The PDK used here is IHP SG13G2 with a modified .lib file: the timing, capacitance and power values were changed, while the .lef, .gds and wire RC files are unchanged. All results below are for the modified .lib, and differ from what the original PDK gives.

<file path="src/rtl/cacheline_burst_adapter.sv">
// -----------------------------------------------------------------------------
// cacheline_burst_adapter
//   Bridges a cache full-line port (one S_LINE-bit line per request) to a
//   memory burst port moving S_BURST bits per beat (BEATS = S_LINE/S_BURST).
//   Write-backs are serialised out of an internal line buffer; fills are
//   assembled into the same buffer and handed back as one line plus a
//   one-cycle response pulse.
//
// Ports
//   clk        clock, all state on posedge
//   rst_n      asynchronous active-low reset
//   line_i     write-back line, captured when a write is accepted
//   line_o     assembled fill line (meaningful while resp_o=1 after a read)
//   address_i  cache-side line address
//   read_i     fill request, held until resp_o
//   write_i    write-back request, held until resp_o (wins over read_i)
//   resp_o     one-cycle completion pulse
//   burst_i    memory read beat data, valid with resp_i
//   burst_o    memory write beat data
//   address_o  memory address: latched address_i with offset bits cleared
//   read_o     memory burst read request
//   write_o    memory burst write request
//   resp_i     memory per-beat acknowledge
// -----------------------------------------------------------------------------
module cacheline_burst_adapter #(
    parameter int S_LINE   = 256,
    parameter int S_BURST  = 64,
    parameter int S_OFFSET = 5
) (
    input  logic               clk,
    input  logic               rst_n,
    input  logic [S_LINE-1:0]  line_i,
    output logic [S_LINE-1:0]  line_o,
    input  logic [31:0]        address_i,
    input  logic               read_i,
    input  logic               write_i,
    output logic               resp_o,
    input  logic [S_BURST-1:0] burst_i,
    output logic [S_BURST-1:0] burst_o,
    output logic [31:0]        address_o,
    output logic               read_o,
    output logic               write_o,
    input  logic               resp_i
);

    localparam int BEATS = S_LINE / S_BURST;
    localparam int CW    = (BEATS > 1) ? $clog2(BEATS) : 1;

    // Clears the line-offset bits so memory always sees a line-aligned address.
    localparam logic [31:0] OFF_MASK = ~((32'd1 << S_OFFSET) - 32'd1);
    localparam logic [CW-1:0] LAST_BEAT = CW'(BEATS - 1);

    typedef enum logic [1:0] {
        IDLE = 2'd0,
        RD   = 2'd1,
        WR   = 2'd2,
        DONE = 2'd3
    } state_t;

    state_t              state_r, state_s;
    logic [CW-1:0]       cnt_r, cnt_s;
    logic [S_LINE-1:0]   line_buf_r, line_buf_s;
    logic [31:0]         addr_r, addr_s;

    // State, beat counter, line buffer and latched address registers.
    always_ff @(posedge clk or negedge rst_n) begin
        if (!rst_n) begin
            state_r    <= IDLE;
            cnt_r      <= {CW{1'b0}};
            line_buf_r <= {S_LINE{1'b0}};
            addr_r     <= 32'd0;
        end else begin
            state_r    <= state_s;
            cnt_r      <= cnt_s;
            line_buf_r <= line_buf_s;
            addr_r     <= addr_s;
        end
    end

    // Next-state logic: request acceptance, beat sequencing and completion.
    always_comb begin
        state_s    = state_r;
        cnt_s      = cnt_r;
        line_buf_s = line_buf_r;
        addr_s     = addr_r;
        case (state_r)
            IDLE: begin
                // Write-back has priority; a simultaneous read must be re-requested.
                if (write_i) begin
                    addr_s     = address_i & OFF_MASK;
                    line_buf_s = line_i;
                    cnt_s      = {CW{1'b0}};
                    state_s    = WR;
                end else if (read_i) begin
                    addr_s  = address_i & OFF_MASK;
                    cnt_s   = {CW{1'b0}};
                    state_s = RD;
                end else begin
                    state_s = IDLE;
                end
            end
            RD: begin
                if (resp_i) begin
                    line_buf_s[S_BURST*cnt_r +: S_BURST] = burst_i;
                    if (cnt_r == LAST_BEAT) begin
                        cnt_s   = {CW{1'b0}};
                        state_s = DONE;
                    end else begin
                        cnt_s = cnt_r + CW'(1);
                    end
                end else begin
                    state_s = RD;
                end
            end
            WR: begin
                if (resp_i) begin
                    if (cnt_r == LAST_BEAT) begin
                        cnt_s   = {CW{1'b0}};
                        state_s = DONE;
                    end else begin
                        cnt_s = cnt_r + CW'(1);
                    end
                end else begin
                    state_s = WR;
                end
            end
            DONE: begin
                state_s = IDLE;
            end
            default: begin
                state_s = IDLE;
                cnt_s   = {CW{1'b0}};
            end
        endcase
    end

    // Handshake outputs are pure decodes of the state register, so none of
    // them has a combinational path from any input.
    assign read_o    = (state_r == RD);
    assign write_o   = (state_r == WR);
    assign resp_o    = (state_r == DONE);
    assign address_o = addr_r;
    assign line_o    = line_buf_r;
    // Beat data is only driven during a write burst; zero otherwise.
    assign burst_o   = (state_r == WR) ? line_buf_r[S_BURST*cnt_r +: S_BURST]
                                       : {S_BURST{1'b0}};

endmodule
</file>
<file path="config.mk">
export PLATFORM = ihp-sg13g2
export DESIGN_NAME = cacheline_burst_adapter
export DESIGN_NICKNAME = d
export VERILOG_FILES = /design/src/rtl/cacheline_burst_adapter.sv
export SDC_FILE = /design/constraint.sdc
export NUM_CORES = 1
export LEC_CHECK = 0
export BUFFER_PORTS_ARGS = -buffer_cell sg13g2_buf_2
export CAP_MARGIN = 20
export CORE_ASPECT_RATIO = 0.8
export CORE_MARGIN = 25
export CORE_UTILIZATION = 45
export DETAILED_ROUTE_END_ITERATION = 8
export GPL_TIMING_DRIVEN = 0
export HOLD_SLACK_MARGIN = 0.1
export LIB_FILES = /design/modified/sg13g2_stdcell_typ_1p20V_25C.lib
export PLACE_DENSITY = 0.74
export SLEW_MARGIN = 20
export SYNTH_ARGS = -nofsm -noshare
export SYNTH_HDL_FRONTEND = slang
export SYNTH_SLANG_ARGS = --single-unit
</file>
<file path="constraint.sdc">
create_clock -name clk -period 1.4 [get_ports clk]
set_input_delay 0.35 -clock clk [delete_from_list [all_inputs] [get_ports clk]]
set_output_delay 0.35 -clock clk [all_outputs]
set_load 0.01 [all_outputs]
</file>
<file path="ihp-sg13g2_excerpts/config.mk">
# Excerpt of ihp-sg13g2/config.mk
# A value set with ?= is a default, which the design's own settings replace.
export DONT_USE_CELLS += \
sg13g2_lgcp_1 \
sg13g2_sighold \
sg13g2_slgcp_1 \
sg13g2_dfrbp_2
export CORE_MARGIN ?= 17.5
export PLACE_DENSITY ?= 0.65
export MIN_ROUTING_LAYER    ?= Metal2
export MAX_ROUTING_LAYER    ?= Metal5
</file>
<file path="ihp-sg13g2_excerpts/tech.lef">
# Excerpt of ihp-sg13g2/lef/sg13g2_tech.lef
LAYER Metal2
  TYPE ROUTING ;
  DIRECTION VERTICAL ;
  PITCH 0.48 ;
  WIDTH 0.20 ;
END Metal2
LAYER Metal3
  TYPE ROUTING ;
  DIRECTION HORIZONTAL ;
  PITCH 0.42 ;
  WIDTH 0.20 ;
END Metal3
LAYER Metal4
  TYPE ROUTING ;
  DIRECTION VERTICAL ;
  PITCH 0.48 ;
  WIDTH 0.20 ;
END Metal4
LAYER Metal5
  TYPE ROUTING ;
  DIRECTION HORIZONTAL ;
  PITCH 0.42 ;
  WIDTH 0.20 ;
END Metal5
# Excerpt of ihp-sg13g2/lef/sg13g2_stdcell.lef
SITE CoreSite
  CLASS CORE ;
  SIZE 0.48 BY 3.78 ;
END CoreSite
</file>
<file path="ihp-sg13g2_excerpts/setRC.tcl">
# Excerpt of ihp-sg13g2/setRC.tcl
# Resistance in kohm and capacitance in pF, per um of wire. Final timing uses extracted values instead.
set_layer_rc -layer Metal2 -resistance 2.53519E-03 -capacitance 1.69121E-04
set_layer_rc -layer Metal3 -resistance 1.54329E-03 -capacitance 1.82832E-04
set_layer_rc -layer Metal4 -resistance 6.31424E-04 -capacitance 1.66454E-04
set_layer_rc -layer Metal5 -resistance 6.84051E-04 -capacitance 8.57431E-05
set_wire_rc -signal -resistance 2.07259E-03 -capacitance 1.73072E-04
set_wire_rc -clock -resistance 2.48603E-03 -capacitance 1.44812E-04
</file>
<file path="ihp-sg13g2_excerpts/modified/cells.lib">
/* modified .lib (not the original values) */
/* Excerpt of the modified library that the flow read. Cells: for some kinds of gate, the type with
   the most instances after synthesis of run 1. It also covers part of the worst setup path after
   layout of run 1. Delay tables are given for some arcs of that path, cut to the rows and columns
   near its slews and loads. The other tables are samples, cut to their first index points.
   Everything else is left out. */
/* /design/modified/sg13g2_stdcell_typ_1p20V_25C.lib (modified) */
library (sg13g2_stdcell_typ_1p20V_25C) {
  delay_model : table_lookup;
  capacitive_load_unit (1,pf);
  leakage_power_unit : "1pW";
  time_unit : "1ns";
  voltage_unit : "1V";
  input_threshold_pct_fall : 50;
  input_threshold_pct_rise : 50;
  nom_voltage : 1.2;
  output_threshold_pct_fall : 50;
  output_threshold_pct_rise : 50;
  slew_lower_threshold_pct_fall : 20;
  slew_lower_threshold_pct_rise : 20;
  slew_upper_threshold_pct_fall : 80;
  slew_upper_threshold_pct_rise : 80;
  power_lut_template (POWER_7x7ds1) {
    variable_1 : input_transition_time;
    variable_2 : total_output_net_capacitance;
  }
  lu_table_template (TIMING_DELAY_7x7ds1) {
    variable_1 : input_net_transition;
    variable_2 : total_output_net_capacitance;
  }
  power_lut_template (passive_POWER_7x1ds1) {
    variable_1 : input_transition_time;
  }
  cell (sg13g2_a21oi_1) {
    area : 9.072;
    cell_leakage_power : 59.528;
    pin (Y) {
      direction : "output";
      function : "!((A1*A2)+B1)";
      timing () {
        related_pin : "A1";
        timing_sense : negative_unate;
        timing_type : combinational;
        cell_rise (TIMING_DELAY_7x7ds1) {
          index_1 ("0.0186, 0.0966, 0.174");
          index_2 ("0.001, 0.0234");
          values ( \
            "0.0258006, 0.0982867", \
            "0.0399563, 0.116139", \
            "0.0477051, 0.131149" \
          );
        }
      }
    }
    pin (A1) {
      direction : "input";
      capacitance : 0.00322489;
    }
    pin (A2) {
      direction : "input";
      capacitance : 0.00326295;
    }
    pin (B1) {
      direction : "input";
      capacitance : 0.00307977;
    }
  }
  cell (sg13g2_and2_1) {
    area : 9.072;
    cell_leakage_power : 89.4465;
    pin (X) {
      direction : "output";
      function : "(A*B)";
    }
    pin (A) {
      direction : "input";
      capacitance : 0.00289852;
    }
    pin (B) {
      direction : "input";
      capacitance : 0.00289118;
    }
  }
  cell (sg13g2_and2_2) {
    area : 10.8864;
    pin (X) {
      direction : "output";
      function : "(A*B)";
      timing () {
        related_pin : "B";
        timing_sense : positive_unate;
        timing_type : combinational;
        cell_rise (TIMING_DELAY_7x7ds1) {
          index_1 ("0.0186, 0.0966, 0.174");
          index_2 ("0.001, 0.0468");
          values ( \
            "0.0742883, 0.141227", \
            "0.103188, 0.170734", \
            "0.124363, 0.193418" \
          );
        }
      }
    }
    pin (A) {
      direction : "input";
      capacitance : 0.00289405;
    }
    pin (B) {
      direction : "input";
      capacitance : 0.00291067;
    }
  }
  cell (sg13g2_buf_8) {
    area : 23.5872;
    cell_leakage_power : 360.199;
    pin (X) {
      direction : "output";
      function : "A";
      timing () {
        related_pin : "A";
        timing_sense : positive_unate;
        timing_type : combinational;
        cell_rise (TIMING_DELAY_7x7ds1) {
          index_1 ("0.0186, 0.0966, 0.174");
          index_2 ("0.001, 0.1872, 0.312");
          values ( \
            "0.0525182, 0.120988, 0.162223", \
            "0.0880578, 0.157633, 0.198728", \
            "0.111179, 0.182601, 0.223607" \
          );
        }
      }
    }
    pin (A) {
      direction : "input";
      capacitance : 0.0113925;
    }
  }
  cell (sg13g2_dfrbpq_1) {
    area : 48.9888;
    cell_leakage_power : 387.992;
    pin (Q) {
      direction : "output";
      function : "IQ";
    }
    pin (CLK) {
      direction : "input";
      capacitance : 0.00315744;
      internal_power () {
        rise_power (passive_POWER_7x1ds1) {
          index_1 ("0.0186, 0.0966");
          values ( \
            "0.00784323, 0.00756895" \
          );
        }
      }
    }
    pin (D) {
      direction : "input";
      capacitance : 0.00161837;
    }
    pin (RESET_B) {
      direction : "input";
      capacitance : 0.00579879;
    }
    ff (IQ,IQN) {
      clear : "RESET_B'";
      clocked_on : "CLK";
      next_state : "D";
    }
  }
  cell (sg13g2_dfrbpq_2) {
    area : 50.8032;
    pin (Q) {
      direction : "output";
      function : "IQ";
      timing () {
        related_pin : "CLK";
        timing_sense : non_unate;
        timing_type : rising_edge;
        cell_rise (TIMING_DELAY_7x7ds1) {
          index_1 ("0.0186, 0.0966");
          index_2 ("0.001, 0.0468");
          values ( \
            "0.150731, 0.215321", \
            "0.184525, 0.249107" \
          );
        }
      }
    }
    pin (CLK) {
      direction : "input";
      capacitance : 0.00316813;
    }
    pin (D) {
      direction : "input";
      capacitance : 0.00162254;
    }
    pin (RESET_B) {
      direction : "input";
      capacitance : 0.00584902;
    }
    ff (IQ,IQN) {
      clear : "RESET_B'";
      clocked_on : "CLK";
      next_state : "D";
    }
  }
  cell (sg13g2_inv_1) {
    area : 5.4432;
    cell_leakage_power : 46.6224;
    pin (Y) {
      direction : "output";
      function : "!(A)";
      timing () {
        related_pin : "A";
        timing_sense : negative_unate;
        timing_type : combinational;
        cell_rise (TIMING_DELAY_7x7ds1) {
          index_1 ("0.0186, 0.0966");
          index_2 ("0.001, 0.0234, 0.039");
          values ( \
            "0.0117219, 0.0483912, 0.0730381", \
            "0.022705, 0.072606, 0.0982349" \
          );
        }
      }
    }
    pin (A) {
      direction : "input";
      capacitance : 0.00278143;
    }
  }
  cell (sg13g2_mux2_1) {
    area : 18.144;
    cell_leakage_power : 162.584;
    pin (X) {
      direction : "output";
      function : "(!S*A0)+(S*A1)";
      timing () {
        related_pin : "A0";
        timing_sense : positive_unate;
        timing_type : combinational;
        cell_rise (TIMING_DELAY_7x7ds1) {
          index_1 ("0.0186, 0.0966, 0.174");
          index_2 ("0.001, 0.0234");
          values ( \
            "0.0606548, 0.114873", \
            "0.08792, 0.142394", \
            "0.106474, 0.161633" \
          );
        }
      }
      internal_power () {
        related_pin : "S";
        rise_power (POWER_7x7ds1) {
          index_1 ("0.0186, 0.0966, 0.174");
          index_2 ("0.001, 0.0234");
          values ( \
            "0.00517376, 0.0053907", \
            "0.0051217, 0.00532764", \
            "0.00510391, 0.0052695" \
          );
        }
      }
    }
    pin (A0) {
      direction : "input";
      capacitance : 0.00339227;
    }
    pin (A1) {
      direction : "input";
      capacitance : 0.00351922;
    }
    pin (S) {
      direction : "input";
      capacitance : 0.00616138;
    }
  }
  cell (sg13g2_nand2_1) {
    area : 7.2576;
    cell_leakage_power : 39.8103;
    pin (Y) {
      direction : "output";
      function : "!(A*B)";
      timing () {
        related_pin : "A";
        timing_sense : negative_unate;
        timing_type : combinational;
        cell_rise (TIMING_DELAY_7x7ds1) {
          index_1 ("0.0186, 0.0966, 0.174");
          index_2 ("0.001, 0.0234, 0.039");
          values ( \
            "0.0115862, 0.0442988, 0.066349", \
            "0.0222899, 0.0660516, 0.0888884", \
            "0.0276314, 0.0832871, 0.108851" \
          );
        }
      }
    }
    pin (A) {
      direction : "input";
      capacitance : 0.00343426;
    }
    pin (B) {
      direction : "input";
      capacitance : 0.00354396;
    }
  }
  cell (sg13g2_nor2_1) {
    area : 7.2576;
    cell_leakage_power : 87.0697;
    pin (Y) {
      direction : "output";
      function : "!(A+B)";
    }
    pin (A) {
      direction : "input";
      capacitance : 0.0040137;
    }
    pin (B) {
      direction : "input";
      capacitance : 0.00385316;
    }
  }
  cell (sg13g2_nor2b_2) {
    area : 12.7008;
    pin (Y) {
      direction : "output";
      function : "!(A+!B_N)";
      timing () {
        related_pin : "B_N";
        timing_sense : positive_unate;
        timing_type : combinational;
        cell_rise (TIMING_DELAY_7x7ds1) {
          index_1 ("0.0186, 0.0966");
          index_2 ("0.001, 0.0468");
          values ( \
            "0.0581324, 0.158347", \
            "0.0862722, 0.186574" \
          );
        }
      }
    }
    pin (A) {
      direction : "input";
      capacitance : 0.00748658;
    }
    pin (B_N) {
      direction : "input";
      capacitance : 0.00353822;
    }
  }
  cell (sg13g2_o21ai_1) {
    area : 9.072;
    cell_leakage_power : 69.652;
    pin (Y) {
      direction : "output";
      function : "!((A1+A2)*B1)";
      timing () {
        related_pin : "A1";
        timing_sense : negative_unate;
        timing_type : combinational;
        cell_rise (TIMING_DELAY_7x7ds1) {
          index_1 ("0.0186, 0.0966, 0.174");
          index_2 ("0.001, 0.0234");
          values ( \
            "0.0380997, 0.127467", \
            "0.0543485, 0.145938", \
            "0.0649139, 0.161746" \
          );
        }
      }
      internal_power () {
        related_pin : "B1";
        rise_power (POWER_7x7ds1) {
          index_1 ("0.0186, 0.0966, 0.174");
          index_2 ("0.001, 0.0234");
          values ( \
            "0.00112199, 0.00146223", \
            "0.00102038, 0.00130586", \
            "0.00111862, 0.00121003" \
          );
        }
      }
    }
    pin (A1) {
      direction : "input";
      capacitance : 0.00438302;
    }
    pin (A2) {
      direction : "input";
      capacitance : 0.00434278;
    }
    pin (B1) {
      direction : "input";
      capacitance : 0.00417252;
    }
  }
  cell (sg13g2_or2_1) {
    area : 9.072;
    cell_leakage_power : 62.0433;
    pin (X) {
      direction : "output";
      function : "(A+B)";
      timing () {
        related_pin : "A";
        timing_sense : positive_unate;
        timing_type : combinational;
        cell_rise (TIMING_DELAY_7x7ds1) {
          index_1 ("0.0186, 0.0966, 0.174");
          index_2 ("0.001, 0.0234");
          values ( \
            "0.0400204, 0.0868621", \
            "0.0664066, 0.11362", \
            "0.0834229, 0.131253" \
          );
        }
      }
    }
    pin (A) {
      direction : "input";
      capacitance : 0.00281437;
    }
    pin (B) {
      direction : "input";
      capacitance : 0.00261872;
    }
  }
  cell (sg13g2_tielo) {
    area : 7.2576;
    cell_leakage_power : 36.4442;
    pin (L_LO) {
      direction : "output";
      function : "0";
    }
  }
  cell (sg13g2_xor2_1) {
    area : 14.5152;
    cell_leakage_power : 118.283;
    pin (X) {
      direction : "output";
      function : "(A^B)";
      timing () {
        related_pin : "A";
        timing_sense : non_unate;
        timing_type : combinational;
        cell_rise (TIMING_DELAY_7x7ds1) {
          index_1 ("0.0186, 0.0966");
          index_2 ("0.001, 0.0234, 0.039");
          values ( \
            "0.0428701, 0.139187, 0.205154", \
            "0.0637579, 0.16335, 0.229532" \
          );
        }
      }
    }
    pin (A) {
      direction : "input";
      capacitance : 0.00833064;
    }
    pin (B) {
      direction : "input";
      capacitance : 0.00744663;
    }
  }
}
</file>
Results with the modified .lib:
# --- Word-level counts from Yosys, hierarchy flattened ---
# Cells that the tools add are included.
totals:
  input_bits: 357
  register_bits: 292
  elab_cells: 43
  output_inout_bits: 355
classes:
  eq_ne: 8
  addsub: 2
  n_reduce_logical: 8
  n_shift: 3
  n_mux: 18
op_table:
  columns: ["operator", "count"]
  rows:
  - ["two-way mux 256 bit", 2]
  - ["one-hot mux 256 bit (2 select lines)", 1]
  - ["bitwise mux 256 bit", 1]
  - ["variable shift 64 x 34 -> 256 bit, first input constant", 1]
  - ["variable part select 256 x 9 -> 64 bit", 1]
  - ["variable part select 64 x 34 -> 256 bit", 1]
  - ["two-way mux 32 bit", 2]
  - ["two-way mux 64 bit", 1]
  - ["negation 8 -> 34 bit", 1]
  - ["two-way mux 2 bit", 8]
  - ["one-hot mux 2 bit (4 select lines)", 1]
  - ["== test 2 bit, second input constant", 3]
  - ["AND reduction 3 bit", 2]
  - ["nonzero test 2 bit", 3]
  - ["inequality test 2 x 1 -> 1 bit, second input constant", 2]
  - ["one-hot mux 2 bit (2 select lines)", 1]
  - ["inequality test 3 bit, second input constant", 1]
  - ["adder 2 x 1 -> 2 bit, second input constant", 1]
  - ["== test 2 x 1 -> 1 bit, second input constant", 1]
  - ["logical NOT 2 bit", 1]
  - ["inequality test 2 bit, second input constant", 1]
  - ["AND reduction 2 bit", 1]
  - ["OR reduction 2 bit", 1]
  - ["two-way mux 1 bit", 1]

# --- Longest topological paths before layout ---
# Gate-level depths: netlist of run 1.
depth:
  ltp_word: 5
  mapped_depth: 9
  depth_no_buf: 5

# --- Worst setup path before layout of run 1 ---
# OpenSTA, ideal clock, no wires.
synth_timing:
  kind: "reg2out"
  start: "register cnt_r[1]"
  end: "output burst_o[47]"
  path_stages_with_launch: 6
  setup_slack_ps: 290
  t_arrival_ps: 760
  t_required_ps: 1050
  path_buffers: 3
  cell_sequence: "dfrbpq_1 -> buf_16 -> buf_8 -> buf_8 -> mux4_1 -> and2_1"
synth_via:
  elab_chain_len: 2
synth_rtl:
  columns: ["element", "line", "text"]
  rows:
  - ["start: declaration", "61", "logic [CW-1:0] cnt_r, cnt_s;"]
  - ["start signal: assignment", "69", "cnt_r <= {CW{1'b0}};"]
  - ["start signal: assignment", "74", "cnt_r <= cnt_s;"]
  - ["variable part select 256 x 9 -> 64 bit", "145", "assign burst_o = (state_r == WR) ? line_buf_r[S_BURST*cnt_r +: S_BURST]"]
  - ["two-way mux 64 bit", "145", null]
  - ["end: declaration", "39", "output logic [S_BURST-1:0] burst_o,"]
# No other way between the ends.

# --- Worst setup path after layout of run 1 ---
layout_timing:
  start: "register state_r[1]"
  end: "output burst_o[27]"
layout_via:
  elab_chain_len: 2
layout_rtl:
  columns: ["element", "line", "text"]
  rows:
  - ["start: declaration", "60", "state_t state_r, state_s;"]
  - ["start signal: assignment", "73", "state_r <= state_s;"]
  - ["== test 2 bit", "145", null]
  - ["two-way mux 64 bit", "145", null]
# No other way between the ends.

# --- The excerpt's cells in the synthesized netlist of run 1 ---
synth_cells_by_type:
  columns: ["lib_cell", "count", "area_um2"]
  rows:
  - ["dfrbpq_1", 287, 14059.8]
  - ["mux2_1", 219, 3973.5]
  - ["o21ai_1", 194, 1760.0]
  - ["nand2_1", 193, 1400.7]
  - ["a21oi_1", 127, 1152.1]
  - ["nor2_1", 127, 921.7]
  - ["and2_1", 65, 589.7]
  - ["inv_1", 65, 353.8]
  - ["buf_8", 62, 1462.4]
  - ["xor2_1", 2, 29.0]
  - ["nor2b_2", 2, 25.4]
  - ["or2_1", 1, 9.1]
  - ["tielo", 1, 7.3]
  - ["other types (17)", 153, 4091.4]
  - ["all cells", 1498, 29835.9]

# --- Worst setup path after layout of run 1, arc by arc ---
# Extracted parasitics: loads include the wires, and delays are computed at the effective capacitance, not at the whole load.
layout_path_start:
  kind: "reg2out"
  launch_clk_at_ns: 0.2678
layout_arcs:
  columns: ["lib_cell", "arc", "edge_in_out", "input_wire_delay_ns", "in_slew_ns", "load_cap_pF", "cell_delay_ns"]
  rows:
  - ["dfrbpq_2", "CLK->Q", "rise->rise", 0.0000, 0.0242, 0.0326, 0.1974]
  - ["buf_16", "A->X", "rise->rise", 0.0005, 0.0692, 0.0195, 0.0790]
  - ["nor2b_2", "B_N->Y", "rise->rise", 0.0001, 0.0199, 0.0129, 0.0846]
  - ["buf_8", "A->X", "rise->rise", 0.0001, 0.0510, 0.0464, 0.0838]
  - ["buf_8", "A->X", "rise->rise", 0.0008, 0.0341, 0.0324, 0.0709]
  - ["buf_16", "A->X", "rise->rise", 0.0007, 0.0275, 0.1138, 0.0750]
  - ["buf_16", "A->X", "rise->rise", 0.0052, 0.0398, 0.0491, 0.0711]
  - ["buf_16", "A->X", "rise->rise", 0.0005, 0.0248, 0.0536, 0.0648]
  - ["and2_2", "B->X", "rise->rise", 0.0022, 0.0252, 0.0244, 0.1107]
  - ["buf_8", "A->X", "rise->rise", 0.0006, 0.0562, 0.0192, 0.0763]
layout_path_end:
  t_arrival_ns: 1.1924
  t_required_ns: 1.0500
  setup_slack_ns: -0.1424

Results with the modified .lib:
==> results of run 1 <==
[through the flow]
step | setup WS (ns) | power, mW
3_3_place_gp | -2.86 | 30.5
3_5_place_dp | -1.14 | 31.6
5_1_grt | -0.227 | 42.9
6_report | -0.142 | 41.2
4_1_cts | -0.272 | 40.1
2_1_floorplan | 0.290 | 22.8
[worst paths after layout]
path                              from     endpoint  slack [ns]  cells after the start
max                         state_r[1]  burst_o[27]       -0.14                      9
min                        line_i[205]  line_o[205]        0.22                      3
max reg2reg                 state_r[1]  line_o[178]        0.05                     12
min reg2reg                line_o[229]  line_o[229]        0.27                      2
max in group asynchronous        rst_n  line_o[251]        0.05                      5
min in group asynchronous        rst_n  line_o[255]        0.64                      3
[worst register-to-register path: cells and delay by family (launching register included)]
family / cells / stage delay (ns)
buffers and inverters: 8 / 0.81
muxes: 1 / 0.09
AOI/OAI and AO/OA: 1 / 0.07
and+or+nand+nor: 2 / 0.07
DFF: 1 / 0.20
[cells in the final DEF, fill, tap and decap left out, drive strengths merged]
cell / count
buf: 1075
dfrbpq: 287
mux2: 219
nand2: 196
o21ai: 194
a21oi: 130
nor2: 128
inv: 66
and2: 65
mux4: 64
tielo: 5
nand3: 4
nor2b: 3
a22oi: 3
nand2b: 2
nand4: 2
xor2: 2
or2: 1
nor3: 1
and3: 1
nand3b: 1
[area by class of cell]
cell class,instances,area share (%)
flip-flops and latches,287,33.8
multi-input cells,1016,30.2
repair buffers,902,22.5
plain buffers,123,7.30
clock buffers,50,5.35
inverters,66,0.875
tie cells,5,0.0871
[state kept, by name (all words and copies together) (netlist names)]
signal	flops
line_o	256
cnt_r	2
state_r	2
address_o	27
[report_power, final]
| part | internal [mW] | total, mW | switching (mW) |
|---|---|---|---|
| Combinational | 9.04 | 19.5 | 10.5 |
| Sequential | 11.9 | 14.5 | 2.64 |
| Clock | 4.09 | 7.13 | 3.04 |
| Total | 25.0 | 41.2 | 16.2 |
[timing repair]
action | in CTS | in global routing
setup buffers | 17 | 15
pin swaps | 1 | 18
gates resized for setup | 185 | 78
endpoints found under the setup margin | 317 | 210
[metal layers]
| metal | share of wire (%) | routed length [um] | up-vias |
|---|---|---|---|
| Metal1 | - | - | 7388 |
| Metal2 | 47 | 52600 | 7819 |
| Metal3 | 49 | 55100 | 625 |
| Metal4 | 4.2 | 4700 | 22 |
| Metal5 | 0.24 | 266 | - |
[kinds of logic (layout without fill, tap and decap cells)]
kind of cell,after synthesis,after routing
multiplexers,283,283
XOR/XNOR,2,2
flip-flops,287,287
other,1,5
AO/OA/AOI/OAI,327,327
buffers and inverters,194,1141
AND/OR/NAND/NOR,404,404
==> impl_metrics.env, run 1 <==
export IMPL_yosys_warnings=1
export IMPL_slowest_stage="dfrbpq_2"
export IMPL_cts_tree="done"
export IMPL_io_pin_count=712
export IMPL_crit_arrival_ns=1.19
export IMPL_busiest_layer="Metal2"
export IMPL_holdWs_ns=0.223
export IMPL_setup_tns_ns=-6.35
export IMPL_dieArea_mm2=0.0947
export IMPL_drt_first_pass_iters=5
export IMPL_post_route_period_util_pct=110
export IMPL_slew_viol_final=0
export IMPL_nets=2803
export IMPL_grt_antenna_before_repair=0
export IMPL_synth_compound_area_share_pct=10.0
export IMPL_worstPathMaxFanout=8
export IMPL_cts_buffers=45
export IMPL_grtUsagemetal4_pct=0.381
export IMPL_avgSynthCellArea_um2=19.9
export IMPL_dpl_cell_area_mm2=0.0374
export IMPL_path_cells="buf_16, nor2b_2, buf_8, buf_8, buf_16, buf_16, buf_16, and2_2, buf_8"
export IMPL_fin_ws_ns=-0.142
export IMPL_metal2_usage_pct=33.5
export IMPL_ant_nets=0
export IMPL_grt_pass1_vias=16408
export IMPL_final_util_pct=64.0
export IMPL_yosys_top_cells_area="dfrbpq_1, mux2_1, mux4_1"
export IMPL_drv_cap=0
export IMPL_cts_sinks=287
export IMPL_insertion_delay_ns=0.27
export IMPL_track_usage_pct=14.9
export IMPL_netlist_instances=1498
export IMPL_status="finished, violations left"
export IMPL_path_class="reg -> out"
export IMPL_fin_crit_ns=1.54
export IMPL_cellLeakagePower_nw=1160
export IMPL_synth_xor_area_share_pct=0.0973
export IMPL_synth_top_cells_by_count="dfrbpq_1, mux2_1, o21ai_1, nand2_1"
export IMPL_hold_viol_final=0
export IMPL_max_slew_margin_pct=87.7
export IMPL_critPathLaunchType="flop"
export IMPL_drive_above_1_share_pct=41.0
export IMPL_dp_cells=2372
export IMPL_cp_common_cell="buf_16"
export IMPL_clk_pin_slew_ns=0.02
export IMPL_critPathCaptureType="output port"
export IMPL_synth_mux_area_share_pct=21.5
export IMPL_fin_skew_ns=0.00663
export IMPL_ctsHoldBuffers=0
export IMPL_violations="negative setup slack"
export IMPL_rsz0062_at_grt="true"
export IMPL_crit_buf_inv=7
export IMPL_grt_max_degree=9
export IMPL_dp_hpwl_um=92700
export IMPL_metal3_usage_pct=26.1
export IMPL_grt_overflow_total=0
export IMPL_die_h_um=280
export IMPL_portBuffers=700
export IMPL_synth_top_cell_area_share_pct=47.1
export IMPL_required_ns=1.05
export IMPL_drv_fanout=0
export IMPL_worstMarginPinSlew_ns=0.310
export IMPL_viasPerCell=6.47
export IMPL_core_mm2=0.0651
export IMPL_grt_pass1_wl_um=152000
export IMPL_ys_ff_latch=287
export IMPL_fin_area_mm2=0.0417
export IMPL_yosysMostFrequentCell="dfrbpq_1"
export IMPL_routed_wl_um=113000
export IMPL_rows=60
export IMPL_drc=0
export IMPL_synth_area_leader_cell="dfrbpq_1"
export IMPL_peakVddDrop_mv=13.6
export IMPL_multiInputGateArea_mm2=0.0126
export IMPL_area_delta_synth_final_pct=39.7
export IMPL_gp_congestion=0.641
export IMPL_dieWidth_um=338
export IMPL_cp_top_family="buffers and inverters"
export IMPL_p_per_area_mw_per_mm2=989
export IMPL_fin_cells=2449
export IMPL_fmax_mhz=648
export IMPL_tap_cells=0
export IMPL_ys_flop_type="dfrbpq_1"
export IMPL_finalSetupViolCount=64
export IMPL_synth_comb_area_leader="multiplexers"
export IMPL_cts_max_path_buffers=3
export IMPL_wire_per_inst_um=46.0
export IMPL_ff_latch_area_mm2=0.0141
export IMPL_worst_path_largest_cell_delay_ns=0.20
export IMPL_cts_root_buf="buf_16"
export IMPL_min_path_type="in -> reg"
export IMPL_drt_iter0_drc=1268
export IMPL_fill_cells=3143
export IMPL_start_util_pct=45.8
export IMPL_seq_area_frac_synth_pct=47.1
export IMPL_vias=15854
export IMPL_yosys_area_share_simple_pct=10.5
export IMPL_diodes=0
export IMPL_synthDistinctLibCells=30
export IMPL_h_tree_depth=3
export IMPL_syn_area_mm2=0.0298
Power figures use the tool's default switching activity.
==> run 2: changes to the inputs <==
SKIP_CTS_REPAIR_TIMING = 1   (was not set)
Results with the modified .lib:
==> run 2 against run 1 <==
  * The flow still finishes with violations (negative setup slack)
  * Clock power is essentially flat
  * Power shrank 0.58%
  * Cell count barely moved
  * Critical path depth increased by 1
  * Hold slack got worse by 0.0025 ns
  * Sequential power about the same
  * Global-route usage down 0.099 points
  * Core utilization is 0.31 points lower
  * Wire length decreased by 0.37%
  * Count of clock-buffer cells in the layout stayed put
==> impl_metrics.env, run 2 (synthesis gave the netlist of run 1 again) <==
export IMPL_drv_cap=0
export IMPL_finalSetupViolCount=63
export IMPL_status="finished, violations left"
export IMPL_grt_max_degree=9
export IMPL_fmax_mhz=640
export IMPL_insertion_delay_ns=0.27
export IMPL_final_cell_mix="buf_2, dfrbpq_1, mux2_1"
export IMPL_cellLeakagePower_nw=1170
export IMPL_worstPathMaxFanout=8
export IMPL_post_route_period_util_pct=112
export IMPL_cts_buffers=45
export IMPL_hold_viol_final=0
export IMPL_cts_max_path_buffers=3
export IMPL_portBuffers=700
export IMPL_vias=15773
export IMPL_pre_cts_slack_ns=-1.14
export IMPL_track_usage_pct=14.8
export IMPL_clk_pin_slew_ns=0.03
export IMPL_cts_tree="done"
export IMPL_p_per_area_mw_per_mm2=988
export IMPL_rsz0062_at_grt="true"
export IMPL_drc=0
export IMPL_min_path_type="in -> reg"
export IMPL_drt_first_pass_iters=5
export IMPL_violations="negative setup slack"
export IMPL_wire_per_inst_um=45.9
export IMPL_tap_cells=0
export IMPL_grt_antenna_before_repair=0
export IMPL_cts_sinks=287
export IMPL_path_class="reg -> out"
export IMPL_area_delta_synth_final_pct=39.0
export IMPL_die_h_um=280
export IMPL_drt_iter0_drc=1312
export IMPL_fin_ws_ns=-0.163
export IMPL_critPathCaptureType="output port"
export IMPL_dieWidth_um=338
export IMPL_h_tree_depth=3
export IMPL_largest_reg_flops=256
export IMPL_critPathLaunchType="flop"
export IMPL_diodes=0
export IMPL_worstMarginPinSlew_ns=0.314
export IMPL_viasPerCell=6.44
export IMPL_setup_tns_ns=-7.18
export IMPL_max_slew_margin_pct=87.5
export IMPL_ant_nets=0
export IMPL_drive_above_1_share_pct=40.2
export IMPL_slew_viol_final=0
export IMPL_dieArea_mm2=0.0947
export IMPL_core_mm2=0.0651
export IMPL_start_util_pct=45.8
export IMPL_final_util_pct=63.7
export IMPL_final_common_cell="buf_2"
export IMPL_drv_fanout=0
export IMPL_io_pin_count=712
export IMPL_cts_root_buf="buf_16"
export IMPL_dp_hpwl_um=92700
export IMPL_holdWs_ns=0.220
export IMPL_routed_wl_um=112000
export IMPL_dpl_cell_area_mm2=0.0374
export IMPL_grt_pass1_wl_um=151000
export IMPL_fin_skew_ns=0.00768
export IMPL_gp_congestion=0.641
export IMPL_grt_pass1_vias=16363
export IMPL_fin_area_mm2=0.0415
export IMPL_grt_overflow_total=0
export IMPL_peakVddDrop_mv=14.8
export IMPL_rows=60
export IMPL_required_ns=1.05
export IMPL_nets=2802
export IMPL_crit_arrival_ns=1.21
export IMPL_fin_crit_ns=1.56
[run 2: changes by cell type in the layout (fill, tap and decap cells not counted), sizes merged]
cell	before	now
buf	1075	1074
[run 2: per-stage QoR]
step / total power [mW] / cells
after floorplan: 22.8 / 1502
after global placement: 30.5 / 2202
after detailed placement: 31.6 / 2372
after CTS: 38.8 / 2422
after global routing: 42.7 / 2448
final: 41.0 / 2448
[run 2: final timing paths]
check	cells past startpoint	slack [ns]	to	from
worst max-delay path	10	-0.16	burst_o[27]	state_r[0]
worst min-delay path	3	0.22	line_o[202]	line_i[202]
worst max register to register	10	0.04	line_o[184]	state_r[1]
worst min register to register	2	0.27	line_o[237]	line_o[237]
max in group asynchronous	5	0.05	line_o[251]	rst_n
min in group asynchronous	3	0.65	line_o[255]	rst_n
[run 2: area by class of cell]
class	instances	area [um^2]
plain buffers	125	3050
clock buffers	50	2230
fillers	3156	23600
inverters	66	365
multi-input cells	1016	12600
flip-flops and latches	287	14100
tie cells	5	36.3
repair buffers	899	9160
[run 2: layer usage]
layer / GRT usage, % / wire, um / vias up
Metal5: 0.0725 / 156 / -
Metal2: 33.1 / 52600 / 7786
Metal4: 0.404 / 4250 / 21
Metal1: - / - / 7376
Metal3: 26.1 / 55200 / 590
[run 2: worst max-delay path: stages, from the launching register on]
cell and delay, ns:
dfrbpq_2 0.17, buf_8 0.08, buf_16 0.07, nor2b_2 0.05, buf_8 0.08, buf_8 0.07, buf_16 0.08, buf_16 0.07
buf_16 0.06, and2_2 0.11, buf_8 0.08
[run 2: where the power goes]
part | switching (mW) | total (mW) | internal [mW]
Combinational | 10.5 | 19.3 | 8.87
Sequential | 2.62 | 14.5 | 11.9
Clock | 3.05 | 7.13 | 4.09
Total | 16.1 | 41.0 | 24.9
==> run 3: changes to the inputs <==
REMOVE_ABC_BUFFERS = 1   (was not set)
Results with the modified .lib:
==> run 3 against run 2 <==
  * The run still ends with negative setup slack unresolved
  * Register-to-register slack got worse by 0.06 ns
  * Design area fell by 2.3%
  * Clock skew barely moved
  * Power fell by 2.6%
  * Largest cell class unchanged
==> impl_metrics.env, run 3 (synthesis gave the netlist of run 1 again) <==
export IMPL_ff_latch_area_mm2=0.0141
export IMPL_dp_hpwl_um=85000
export IMPL_max_slew_margin_pct=88.7
export IMPL_peakVddDrop_mv=11.2
export IMPL_fin_crit_ns=1.50
export IMPL_h_tree_depth=3
export IMPL_endpoint="burst_o[63]"
export IMPL_portBuffers=701
export IMPL_p_sw_mw=15.6
export IMPL_fin_cells=2398
export IMPL_drt_iter0_drc=1157
export IMPL_track_usage_pct=13.4
export IMPL_violations="negative setup slack"
export IMPL_drc=0
export IMPL_crit_arrival_ns=1.15
export IMPL_path_cells="buf_8, buf_16, buf_16, buf_16, mux4_1, and2_2, buf_8"
export IMPL_io_pin_count=712
export IMPL_cp_common_cell="buf_16"
export IMPL_worstPathMaxFanout=6
export IMPL_r2r_slack_ns=-0.02
export IMPL_fin_ws_ns=-0.0972
export IMPL_critPathCaptureType="output port"
export IMPL_cts_sinks=287
export IMPL_area_delta_synth_final_pct=35.8
export IMPL_clk_pin_slew_ns=0.03
export IMPL_drv_cap=0
export IMPL_grt_max_degree=9
export IMPL_die_h_um=280
export IMPL_cell_internal_pwr_mw=24.3
export IMPL_path_class="reg -> out"
export IMPL_grt_antenna_before_repair=0
export IMPL_required_ns=1.05
export IMPL_routed_wl_um=106000
export IMPL_finalPower_mw=39.9
export IMPL_cts_buffers=45
export IMPL_pwr_share_comb_pct=45.8
export IMPL_slew_viol_final=0
export IMPL_drt_first_pass_iters=5
export IMPL_dp_cells=2307
export IMPL_grt_pass1_wl_um=139000
export IMPL_reg2reg_from="cnt_r[1]"
export IMPL_seqPwrFrac_pct=36.2
export IMPL_r2r_cells=12
export IMPL_dieWidth_um=338
export IMPL_final_cell_mix="buf_2, dfrbpq_1, mux2_1"
export IMPL_ant_nets=0
export IMPL_finalSetupViolCount=94
export IMPL_fin_skew_ns=0.00733
export IMPL_insertion_delay_ns=0.27
export IMPL_fill_cells=3124
export IMPL_min_path_type="in -> reg"
export IMPL_holdWs_ns=0.217
export IMPL_worst_path_largest_cell_delay_ns=0.22
export IMPL_worstMarginPinSlew_ns=0.284
export IMPL_clockPowerShare_pct=18.0
export IMPL_dpl_cell_area_mm2=0.0351
export IMPL_rows=60
export IMPL_setup_tns_ns=-3.10
export IMPL_start_util_pct=45.8
export IMPL_slowest_stage="dfrbpq_2"
export IMPL_viasPerCell=6.46
export IMPL_cts_root_buf="buf_16"
export IMPL_startpoint="cnt_r[1]"
export IMPL_min_path_cells=3
export IMPL_cts_max_path_buffers=3
export IMPL_fmax_mhz=668
export IMPL_vias=15489
export IMPL_cts_tree="done"
export IMPL_critPathLaunchType="flop"
export IMPL_diodes=0
export IMPL_dieArea_mm2=0.0947
export IMPL_hold_viol_final=0
export IMPL_largest_reg_flops=256
export IMPL_core_mm2=0.0651
export IMPL_tap_cells=0
export IMPL_post_route_period_util_pct=107
export IMPL_p_per_area_mw_per_mm2=985
export IMPL_pre_cts_slack_ns=-1.34
export IMPL_wire_per_inst_um=44.0
export IMPL_gp_congestion=0.647
export IMPL_drv_fanout=0
export IMPL_drive_above_1_share_pct=39.1
export IMPL_p_sw_share_pct=39.2
export IMPL_cellLeakagePower_nw=1210
export IMPL_multiInputGateArea_mm2=0.0126
export IMPL_grt_pass1_vias=15489
export IMPL_rsz0062_at_grt="true"
export IMPL_nets=2752
export IMPL_fin_area_mm2=0.0405
export IMPL_reg2reg_to="line_o[152]"
export IMPL_final_util_pct=62.2
export IMPL_final_common_cell="buf_2"
export IMPL_grt_overflow_total=0
export IMPL_status="finished, violations left"
## run 3: worst min path at each step
stage / startpoint / to / slack (ns)
3_5_place_dp: line_o[254] / line_o[254] / 0.26
3_3_place_gp: line_o[213] / line_o[213] / 0.25
5_1_grt: line_i[225] / line_o[225] / 0.18
2_1_floorplan: line_o[192] / line_o[192] / 0.26
6_report: line_i[220] / line_o[220] / 0.22
4_1_cts: line_i[199] / line_o[199] / 0.18
## run 3: worst max-delay path: cells and delay by family (launching register included)
kind,cells,cell delay (ns)
mux,1,0.16
flops,1,0.22
buf+inv,5,0.38
simple gates,1,0.10
## run 3: routing by layer
| metal | vias up | routed length (um) | track usage, % |
|---|---|---|---|
| Metal1 | 7257 | - | - |
| Metal2 | 7575 | 51000 | 31.5 |
| Metal3 | 645 | 49300 | 22.8 |
| Metal4 | 12 | 5030 | 0.245 |
| Metal5 | - | 216 | 0.0508 |
## run 3: layout make-up
| type | instances | share of cell area [%] |
|---|---|---|
| Timing Repair Buffer | 974 | 27.7 |
| Multi-Input combinational cell | 1016 | 31.0 |
| Sequential cell | 287 | 34.7 |
| Tie cell | 5 | 0.0896 |
| Clock buffer | 50 | 5.51 |
| Inverter | 66 | 0.918 |
## run 3: power by group through the flow
| stage | Sequential, mW | Clock [mW] | Combinational [mW] |
|---|---|---|---|
| 2_1_floorplan | 14.8 | 0 | 6.45 |
| 3_3_place_gp | 14.7 | 0 | 12.6 |
| 3_5_place_dp | 14.3 | 0 | 15.1 |
| 4_1_cts | 14.3 | 7.12 | 15.2 |
| 5_1_grt | 14.7 | 7.43 | 19.4 |
| 6_report | 14.4 | 7.18 | 18.3 |
